**src/rtl/deser8.sv**
```systemverilog
// deser8: one-bit-per-cycle serial to 8-bit parallel deserializer.
// The serial side and the parallel side each use a valid/ready handshake.
// Finished words go into a one-entry holding register. When the consumer
// pops the held word in the same cycle that a new word completes, the new
// word loads directly, so the output never shows a bubble.
module deser8 #(
    parameter bit MSB_FIRST = 1'b0
) (
    input  logic       clk,
    input  logic       reset,
    input  logic       clear,
    input  logic       in_bit,
    input  logic       in_valid,
    output logic       in_ready,
    output logic [7:0] out_data,
    output logic       out_valid,
    input  logic       out_ready,
    output logic [2:0] bit_count
);

    // Returns w with bit position pos replaced by b.
    function automatic logic [7:0] put_bit(input logic [7:0] w,
                                           input logic [2:0] pos,
                                           input logic       b);
        logic [7:0] r;
        r      = w;
        r[pos] = b;
        return r;
    endfunction

    // Stage p0 holds the partial word being assembled.
    logic [2:0] cnt_p0;
    logic [7:0] shift_p0;

    // Stage p1 is the holding register presented to the consumer.
    logic [7:0] data_p1;
    logic       vld_p1;

    logic       accept;
    logic       pop;
    logic       last_bit;
    logic       complete;
    logic [2:0] pos;
    logic [7:0] word_next;

    // Handshake decode and next-word assembly.
    always_comb begin
        // Stall only when the incoming bit would finish a word and the
        // holding register is still occupied and not being drained.
        in_ready  = !((cnt_p0 == 3'd7) && vld_p1 && !out_ready);
        accept    = in_valid && in_ready;
        pop       = vld_p1 && out_ready;
        last_bit  = (cnt_p0 == 3'd7);
        // clear discards the bit accepted in its cycle, so a flushed word
        // never reaches the holding register.
        complete  = accept && last_bit && !clear;
        pos       = MSB_FIRST ? (3'd7 - cnt_p0) : cnt_p0;
        word_next = put_bit(shift_p0, pos, in_bit);
    end

    // Partial-word shift register and bit counter.
    always_ff @(posedge clk) begin
        if (reset) begin
            cnt_p0   <= 3'd0;
            shift_p0 <= 8'h00;
        end else if (clear) begin
            cnt_p0   <= 3'd0;
            shift_p0 <= 8'h00;
        end else if (accept) begin
            if (last_bit) begin
                cnt_p0   <= 3'd0;
                shift_p0 <= 8'h00;
            end else begin
                cnt_p0   <= cnt_p0 + 3'd1;
                shift_p0 <= word_next;
            end
        end
    end

    // One-entry output holding register.
    always_ff @(posedge clk) begin
        if (reset) begin
            data_p1 <= 8'h00;
            vld_p1  <= 1'b0;
        end else if (complete) begin
            data_p1 <= word_next;
            vld_p1  <= 1'b1;
        end else if (pop) begin
            vld_p1  <= 1'b0;
        end
    end

    assign out_data  = data_p1;
    assign out_valid = vld_p1;
    assign bit_count = cnt_p0;

endmodule

```
**config.mk**
```make
export PLATFORM = asap7
export DESIGN_NAME = deser8
export DESIGN_NICKNAME = d
export VERILOG_FILES = /design/src/rtl/deser8.sv
export SDC_FILE = /design/constraint.sdc
export NUM_CORES = 1
export LEC_CHECK = 0
export BUFFER_PORTS_ARGS = -buffer_cell BUFx2_ASAP7_75t_R
export CORE_MARGIN = 2
export CORE_UTILIZATION = 49
export CORNER = BC
export CTS_CLUSTER_SIZE = 14
export DETAILED_ROUTE_END_ITERATION = 16
export GPL_TIMING_DRIVEN = 0
export PLACE_DENSITY_LB_ADDON = 0.05
export SKIP_LAST_GASP = 1
export SYNTH_ARGS = -nofsm -noshare
export SYNTH_HDL_FRONTEND = slang
export SYNTH_SLANG_ARGS = --single-unit
```
**constraint.sdc**
```tcl
# times in ps, capacitances in fF
create_clock -name clk -period 165 [get_ports clk]
set_clock_uncertainty 5 [all_clocks]
set_input_delay 24.75 -clock clk [delete_from_list [all_inputs] [get_ports clk]]
set_output_delay 24.75 -clock clk [all_outputs]
set_load 1 [all_outputs]
```
==> results of run 1 <==
==> critical path, delay by kind of cell, from the launching register on <==
| family | cells | cell delay [ps] |
|---|---|---|
| AOI/OAI and AO/OA | 2 | 33 |
| buffers and inverters | 1 | 16 |
| and+or+nand+nor | 2 | 68 |
| DFF | 1 | 43 |
==> state kept, by name, indices dropped and copies added, names as in the netlist <==
name,cells
out_valid,1
bit_count,3
shift_p0,7
out_data,8
==> worst max path at each step <==
stage	end	slack [ps]	cells after the start
3_5_place_dp	out_data[2]	-22	5
6_report	out_data[1]	-10	5
4_1_cts	out_data[4]	-10	5
2_1_floorplan	out_data[2]	-13	5
5_1_grt	out_data[6]	-15	5
3_3_place_gp	out_data[2]	-21	5
==> cell usage after synthesis <==
cell type	n	area share (%)
AND2x2	1	0.65
AND3x1	2	1.3
AND4x1	4	3.0
AO21x1	13	8.4
AOI21x1	7	6.0
BUFx2	4	2.2
BUFx3	1	0.65
BUFx6f	1	1.1
DFFHQNx1	19	41
INVx1	16	5.2
INVx6	1	0.86
NAND2x1	1	0.65
NAND2x2	2	2.2
NAND3x1	1	1.2
NOR2x1	3	1.9
OA211x2	4	3.4
OA21x2	4	3.0
OAI21x1	1	0.86
OAI22x1	6	6.5
OR2x2	2	1.3
OR3x1	6	3.9
OR3x2	1	0.75
OR4x1	1	0.75
OR4x2	1	0.86
OR5x1	3	2.6
==> power groups by stage <==
stage / registers, mW / clock network, mW / logic (mW)
after floorplan: 0.182 / 0 / 0.0214
after global placement: 0.182 / 0 / 0.0267
after detailed placement: 0.182 / 0 / 0.0268
after CTS: 0.174 / 0.123 / 0.0294
after global routing: 0.175 / 0.129 / 0.0332
final: 0.174 / 0.123 / 0.0319
==> area by class of cell <==
class	instances	area (sq um)	area share, %
Inverter	17	0.8894	5.109
Timing Repair Buffer	25	2.202	12.65
Sequential cell	19	5.540	31.83
Buffer	5	0.4811	2.764
Tap cell	36	1.050	6.030
Clock buffer	4	0.4520	2.596
Multi-Input combinational cell	63	6.794	39.03
==> cells by family after synthesis <==
group                  Yosys count  synth area share (%)
and+or+nand+nor                 28                 20.99
DFF                             19                 40.90
buffers and inverters           23                 9.903
AOI/OAI and AO/OA               35                 28.20
==> metal layers <==
layer / global-route usage, % / share of wire, %
M2: 8.954 / 41
M3: 7.138 / 48
M4: 1.583 / 7.3
M5: 1.414 / 4.0
M6: 0 / 0
M7: 0 / 0
==> through the flow <==
stage	TNS [ps]	util (%)	instances	total power, mW
after floorplan	-96.61	-	105	0.2031
after global placement	-164.7	62.56	157	0.2084
after detailed placement	-171.2	62.56	157	0.2086
after CTS	-75.71	67.53	166	0.3269
after global routing	-128.9	69.10	169	0.3366
final	-72.12	69.10	169	0.3289
==> what timing repair did <==
action,4_1_cts,5_1_grt
setup buffers,6,4
resized for setup,4,7
setup endpoints to repair,14,16
pin swaps,8,8
==> results.ini, run 1 <==
[timing]
finalCritPeriodShare_pct=106.3
finalMaxSlewViolations=0
worstMarginPinSlew_ps=59.88
hold_slack_ps=4.227
period_minus_slack_ps=175.3
rsz0062_at_grt=true
slew_headroom_pct=81.29
setup_slack_ps=-10.34
fmax_mhz=5703
setup-violations-final=11
hold_violations=0

[synthesis]
synthCells=105
ys_seq_area_share_pct=40.90
syn_area_per_cell_sq_um=0.1290
synth_cell_types=25
synth-seq-cells=19
synth_warnings=1
syn_area_sq_um=13.55
syn_nets=111

[detailed_routing]
wl_per_cell_microns=1.627
via_count=1025
wl_m4_microns=20
drt-vias-per-instance=6.065
drcViolationCount=0
m3WireLength_microns=131
drt_pass1_iterations=2
drt_iter0_drc=45
ant_nets=0
drt-total-wl_microns=275
wl_m2_microns=112

[clocking]
path_clk_slew_ps=25
cts_tree=built
cts.sinks=19
numCtsBuffers=3
cts-root-buf=BUFx2
holdBufCountCts=0
cts_max_path_buffers=2
htreeDepth=1
insertion_delay_ps=34

[floorplan]
rows=18
die_x_microns=9.257
start_util_pct=53.76
core-area_sq_um=25.19
io_pins=19
die-height_microns=9.257
dieArea_sq_um=85.69

[power_and_ir_drop]
leakagePower_nw=12.11
p_sw_mw=0.07642
seqPwrFrac_pct=53.0
intPower_mw=0.2525
p_comb_share_pct=9.7
power_density_mw_per_mm2=18890
vdd_drop_max_uv=8277
switching_share_pct=23.24
clkPwrFrac_pct=37.3

[worst_setup_path]
worstSetupPathType=reg2reg
timing.rr.end=out_data[1]
reg2reg_from=bit_count[1]
crit_chain=BUFx6f -> OR3x2 -> OR4x2 -> AO21x1 -> AOI21x1
cp.arrival_ps=197
crit_fanout=7
crit_start=bit_count[1]
end_kind=flop
start_kind=flop
rr_worst_depth=5
cpMaxStageDelayCell=DFFHQNx1
cp.required_ps=186
cp_slowest_stage_delay_ps=43
reg2reg_slack_ps=-10

[finish]
syn2layout_area_growth_pct=28.52
fillers=137
final_nets=140
postLayoutCellArea_sq_um=17.41
final_cell_mix=BUFx2 (19), DFFHQNx1 (19), INVx1 (13), AO21x1 (13), BUFx3 (9)
layout-drive-gt1-share_pct=40.60
diodes=0

[outcome]
status=finished, violations left
failed_checks=negative setup slack

[worst_hold_path]
hold_depth=3
min_to=out_data[6]
hp-class=in2reg
hold_path.startpoint=reset

[placement]
io_buffers=16
gp_congestion=0.4992
dpl.hpwl_microns=198.7
dp_slack_ps=-21.55
dpl_cell_area_sq_um=15.76

[global_routing]
grt_pass1_vias=997
grt_max_degree=12
track_usage_pct=3.909
grt_pass1_wl_microns=453
overflow=0

[flow_run]
cap_violations=0

Note: power is estimated with default switching activity, not from simulation.
==> run 2, diff against run 1 <==
--- a/constraint.sdc
+++ b/constraint.sdc
@@ -5,2 +5,2 @@
 set_output_delay 24.75 -clock clk [all_outputs]
-set_load 1 [all_outputs]
+set_load 5 [all_outputs]
==> run 2 against run 1 <==
Against the previous run: the flow still finishes with violations (negative setup slack); global-route usage is essentially flat; register-to-register slack about the same; via count increased by 0.39%; maximum frequency decreased by 0.34%; clock power barely moved; routed wire length decreased by 1.1%; flip-flop and latch count is the same; highest routed layer unchanged; critical path depth stayed put; combinational power about the same; non-clock buffer count grew 3; sequential power is essentially flat.
==> results.ini, run 2 (synthesis gave the netlist of run 1 again) <==
[outcome]
status=finished, violations left
failed_checks=negative setup slack

[worst_hold_path]
min_to=out_data[6]
hp-class=in2reg
hold_path.startpoint=reset
hold_depth=3  ; unchanged

[power_and_ir_drop]
vdd_drop_max_uv=7636  ; -7.7%
p_sw_mw=0.07677  ; +0.46%
intPower_mw=0.2516  ; -0.33%
switching_share_pct=23.38  ; +0.14 points
p_comb_share_pct=9.6  ; about the same
clkPwrFrac_pct=37.2  ; about the same
leakagePower_nw=12.40  ; +2.4%
seqPwrFrac_pct=53.2  ; +0.2 points
power_density_mw_per_mm2=18660  ; -1.2%

[finish]
diodes=0  ; unchanged
fillers=153  ; +12%
postLayoutCellArea_sq_um=17.60  ; +1.1%
layout-drive-gt1-share_pct=41.18  ; +0.57 points
final_common_cell=DFFHQNx1
syn2layout_area_growth_pct=29.92
largest_reg_flops=8  ; unchanged
final_cell_mix=DFFHQNx1 (19), BUFx2 (17), BUFx3 (15)
final_nets=143  ; +2.1%
final_cells=172  ; +1.8%

[worst_setup_path]
worstSetupPathType=reg2reg
reg2reg_from=bit_count[1]
end_kind=flop
timing.rr.end=out_data[1]
crit_fanout=7  ; unchanged
reg2reg_slack_ps=-11  ; about the same
crit_start=bit_count[1]
rr_worst_depth=5  ; unchanged
cp.required_ps=186  ; about the same
cp.arrival_ps=197  ; about the same
start_kind=flop

[clocking]
cts-root-buf=BUFx2
cts_tree=built
htreeDepth=1  ; unchanged
cts.sinks=19  ; unchanged
numCtsBuffers=3  ; unchanged
insertion_delay_ps=34  ; about the same
cts_max_path_buffers=2  ; unchanged
path_clk_slew_ps=25  ; about the same

[detailed_routing]
ant_nets=0  ; unchanged
drt-vias-per-instance=5.983  ; -1.4%
drt-total-wl_microns=272  ; -1.1%
drt_iter0_drc=42  ; -6.7%
wl_per_cell_microns=1.581  ; -2.8%
drcViolationCount=0  ; unchanged
drt_pass1_iterations=2  ; unchanged
via_count=1029  ; +0.39%

[placement]
dpl.hpwl_microns=195.4  ; -1.7%
dp.cells=157  ; unchanged
io_buffers=16  ; unchanged
dpl_cell_area_sq_um=15.79  ; +0.18%
dp_slack_ps=-20.98  ; +0.5697 ps
gp_congestion=0.5016  ; +0.48%

[floorplan]
dieArea_sq_um=85.69  ; unchanged
die_x_microns=9.257  ; unchanged
start_util_pct=53.76  ; unchanged
rows=18  ; unchanged
io_pins=19  ; unchanged
die-height_microns=9.257  ; unchanged
core-area_sq_um=25.19  ; unchanged

[timing]
worstMarginPinSlew_ps=59.81  ; -0.06778 ps
fmax_mhz=5684  ; -0.34%
hold_violations=0  ; unchanged
slew_headroom_pct=81.31  ; about the same
setup-violations-final=13  ; +2
hold_slack_ps=3.934  ; -0.2930 ps
finalCritPeriodShare_pct=106.6  ; +0.36 points
finalMaxSlewViolations=0  ; unchanged
fin_setup_tns_ps=-76.64  ; -4.514 ps
setup_slack_ps=-10.94  ; -0.5946 ps
period_minus_slack_ps=175.9  ; +0.5946 ps
rsz0062_at_grt=true

[global_routing]
grt_pass1_vias=1003  ; +0.60%
track_usage_pct=3.903  ; -0.0068 points
grt_max_degree=12  ; unchanged
grt_pass1_wl_microns=452  ; -0.22%
overflow=0  ; unchanged

[flow_run]
cap_violations=0  ; unchanged

run 2: worst max-delay path by stage:
stage / cells after the start / slack [ps] / end
after global routing: 5 / -16 / out_data[4]
after floorplan: 5 / -13 / out_data[2]
after CTS: 5 / -10 / out_data[4]
final: 5 / -11 / out_data[1]
after global placement: 5 / -21 / out_data[2]
after detailed placement: 5 / -21 / out_data[7]
run 2: per-layer routing:
| metal | GRT usage (%) | routed length, microns |
|---|---|---|
| M5 | 1.508 | 9 |
| M3 | 7.278 | 126 |
| M2 | 8.561 | 112 |
| M4 | 1.723 | 23 |
| M6 | 0 | 0 |
| M7 | 0 | 0 |
run 2: repair_timing:
| action | in CTS | in global routing |
|---|---|---|
| pin swaps | 7 | 15 |
| resized for setup | 7 | 3 |
| setup endpoints to repair | 13 | 21 |
| hold buffers | 0 | 0 |
| setup buffers | 6 | 6 |
run 2: power by group through the flow:
stage          combinational, mW  sequential [mW]  clock (mW)
6_report                  0.0316            0.175       0.122
5_1_grt                   0.0331            0.175       0.127
4_1_cts                   0.0290            0.175       0.124
3_5_place_dp              0.0276            0.182           0
3_3_place_gp              0.0275            0.182           0
2_1_floorplan             0.0222            0.182           0
run 2: cell type report:
class | instances | area [sq um] | area share [%]
clock buffer | 4 | 0.4520 | 2.568
inverter | 17 | 0.8456 | 4.805
sequential | 19 | 5.540 | 31.48
multi-input combinational | 63 | 6.794 | 38.61
tap | 36 | 1.050 | 5.965
buffer | 5 | 0.5249 | 2.983
timing repair buffer | 28 | 2.391 | 13.59
run 2: critical path, stage by stage, from the launching register on:
cell      delay, ps
DFFHQNx1         43
BUFx6f           17
OR3x2            26
OR4x2            43
AO21x1           23
AOI21x1           9
run 2: through the flow:
stage	utilization (%)	total power, mW
after global routing	69.85	0.3344
after CTS	66.90	0.3272
after floorplan	-	0.2038
after global placement	62.67	0.2092
final	69.85	0.3284
after detailed placement	62.67	0.2094
==> run 3, diff against run 2 <==
CELL_PAD_IN_SITES_DETAIL_PLACEMENT = 0   (was not set)
CELL_PAD_IN_SITES_GLOBAL_PLACEMENT = 1   (was not set)
CORE_UTILIZATION = 38   (was 49)
==> run 3 against run 2 <==
Against the previous run: the run still ends with negative setup slack unresolved; worst hold slack got worse by 0.099 ps; sequential share of layout area up 1.5 points; sequential power is essentially flat; flip-flop and latch count unchanged; die area is 16% higher; core utilization shrank 20 points; largest power group unchanged.
==> results.ini, run 3 (synthesis gave the netlist of run 1 again) <==
[flow_run]
cap_violations=0  ; unchanged

[timing]
setup-violations-final=13  ; unchanged
period_minus_slack_ps=178.0  ; +2.097 ps
fmax_mhz=5617  ; -1.2%
worstMarginPinSlew_ps=66.72  ; +6.909 ps
finalMaxSlewViolations=0  ; unchanged
setup_slack_ps=-13.03  ; -2.097 ps
finalCritPeriodShare_pct=107.9  ; +1.3 points
hold_slack_ps=3.836  ; -0.09875 ps
hold_violations=0  ; unchanged
rsz0062_at_grt=true
slew_headroom_pct=79.15  ; -2.2 points

[clocking]
insertion_delay_ps=34  ; about the same
cts-root-buf=BUFx2
cts_max_path_buffers=2  ; unchanged
numCtsBuffers=3  ; unchanged
holdBufCountCts=0  ; unchanged
path_clk_slew_ps=25  ; about the same
htreeDepth=1  ; unchanged
cts.sinks=19  ; unchanged
cts_tree=built

[floorplan]
io_pins=19  ; unchanged
die_x_microns=9.970  ; +7.7%
die-height_microns=9.970  ; +7.7%
rows=21  ; +3
start_util_pct=40.59  ; -13 points
dieArea_sq_um=99.40  ; +16%
core-area_sq_um=33.37  ; +32%

[worst_setup_path]
crit_chain=BUFx6f -> OR3x2 -> OR4x2 -> AO21x1 -> AOI21x1
worstSetupPathType=reg2reg
cpMaxStageDelayCell=DFFHQNx1
cp.required_ps=186  ; about the same
start_kind=flop
crit_buf_inv=1  ; unchanged
crit_fanout=7  ; unchanged
path_delay_family=simple AND/OR/NAND/NOR gates
cp_slowest_stage_delay_ps=43  ; about the same
cp.arrival_ps=199  ; +2 ps
end_kind=flop

[power_and_ir_drop]
finalPower_mw=0.2916  ; -11%
p_comb_share_pct=10.2  ; +0.6 points
seqPwrFrac_pct=59.8  ; +6.6 points
intPower_mw=0.2173  ; -14%
power_density_mw_per_mm2=17380  ; -6.9%
clkPwrFrac_pct=30.0  ; -7.2 points
p_sw_mw=0.07433  ; -3.2%
leakagePower_nw=10.87  ; -12%
vdd_drop_max_uv=7263  ; -4.9%
switching_share_pct=25.49  ; +2.1 points

[finish]
regArea_sq_um=5.540  ; unchanged
largest_reg_flops=8  ; unchanged
final_cell_mix=DFFHQNx1 (19), BUFx2 (18), INVx1 (14)
layout-drive-gt1-share_pct=37.21  ; -4.0 points
diodes=0  ; unchanged
syn2layout_area_growth_pct=23.90
final_common_cell=DFFHQNx1
fillers=200  ; +31%
final_nets=136  ; -4.9%
multi_input_area_sq_um=6.663  ; -1.9%

[detailed_routing]
drt_iter0_drc=18  ; -57%
m3WireLength_microns=118  ; -6.3%
wl_m4_microns=16  ; -30%
ant_nets=0  ; unchanged
via_count=976  ; -5.2%
drt-vias-per-instance=5.708  ; -4.6%
drt-total-wl_microns=274  ; +0.74%
wl_per_cell_microns=1.602  ; +1.3%
drt_pass1_iterations=2  ; unchanged
wl_m2_microns=129  ; +15%
drcViolationCount=0  ; unchanged

[global_routing]
grt_pass1_wl_microns=465  ; +2.9%
overflow=0  ; unchanged
grt_pass1_vias=947  ; -5.6%
grt_max_degree=11  ; -1
track_usage_pct=3.596  ; -0.31 points

[outcome]
failed_checks=negative setup slack
status=finished, violations left

[placement]
io_buffers=16  ; unchanged
dpl.hpwl_microns=207  ; +5.9%
gp_congestion=0.4919  ; -1.9%

[worst_hold_path]
hp-class=in2reg

## run 3: cell count changes in the layout (fill, tap and decap cells not counted)
cell and delta:
NAND3x1 +1, BUFx12 -1, BUFx4f +1, BUFx6f -2, BUFx3 -6, NAND3x2 -1, BUFx2 +1
## run 3: worst paths after layout
check                                   from          end  slack [ps]  cells after the start
worst min register to register   shift_p0[0]  shift_p0[0]          30                      1
worst max register to register  bit_count[1]  out_data[6]         -13                      5
worst min-delay path                   reset  out_data[5]           4                      3
worst max-delay path            bit_count[1]  out_data[6]         -13                      5
## run 3: final cells by class
type,instances,share of cell area [%]
Multi-Input combinational cell,63,39.70
Sequential cell,19,33.01
Timing Repair Buffer,21,10.34
Tap cell,42,7.298
Inverter,17,5.039
Buffer,5,2.867
Clock buffer,4,1.738
## run 3: tightest hold or removal path, delay by kind of cell
kind            cells  cell delay, ps
compound gates      2              18
buf+inv             1              14
## run 3: through the flow
stage | util (%) | instance area [sq um] | cells | worst slack (ps) | setup TNS, ps
after floorplan | - | 13.57 | 105 | -12.70 | -96.71
after global placement | 47.84 | 15.97 | 163 | -21.71 | -174.2
after detailed placement | 47.84 | 15.97 | 163 | -22.83 | -182.4
after CTS | 50.24 | 16.77 | 171 | -11.46 | -97.50
after global routing | 50.28 | 16.78 | 171 | -17.22 | -157.3
final | 50.28 | 16.78 | 171 | -13.03 | -106.8
## run 3: timing repair
action / CTS / global route
gates resized for setup: 6 / 1
hold endpoints to repair: 0 / 0
setup endpoints to repair: 14 / 15
setup buffers: 5 / 0
pin swaps: 5 / 0
## run 3: power by group through the flow
| stage | Clock (mW) | Sequential [mW] | Combinational, mW |
|---|---|---|---|
| global route | 0.0958 | 0.175 | 0.0310 |
| floorplan | 0 | 0.182 | 0.0222 |
| CTS | 0.0901 | 0.174 | 0.0295 |
| detailed placement | 0 | 0.182 | 0.0277 |
| finish | 0.0875 | 0.174 | 0.0296 |
| global placement | 0 | 0.182 | 0.0277 |
## run 3: layer usage
| layer | track usage (%) | share of wire, % | up-vias |
|---|---|---|---|
| M1 | - | - | 415 |
| M2 | 9.020 | 47 | 522 |
| M3 | 5.746 | 43 | 27 |
| M4 | 1.547 | 5.8 | 12 |
| M5 | 1.408 | 3.6 | 0 |
| M6 | 0 | 0 | 0 |
| M7 | 0 | 0 | - |
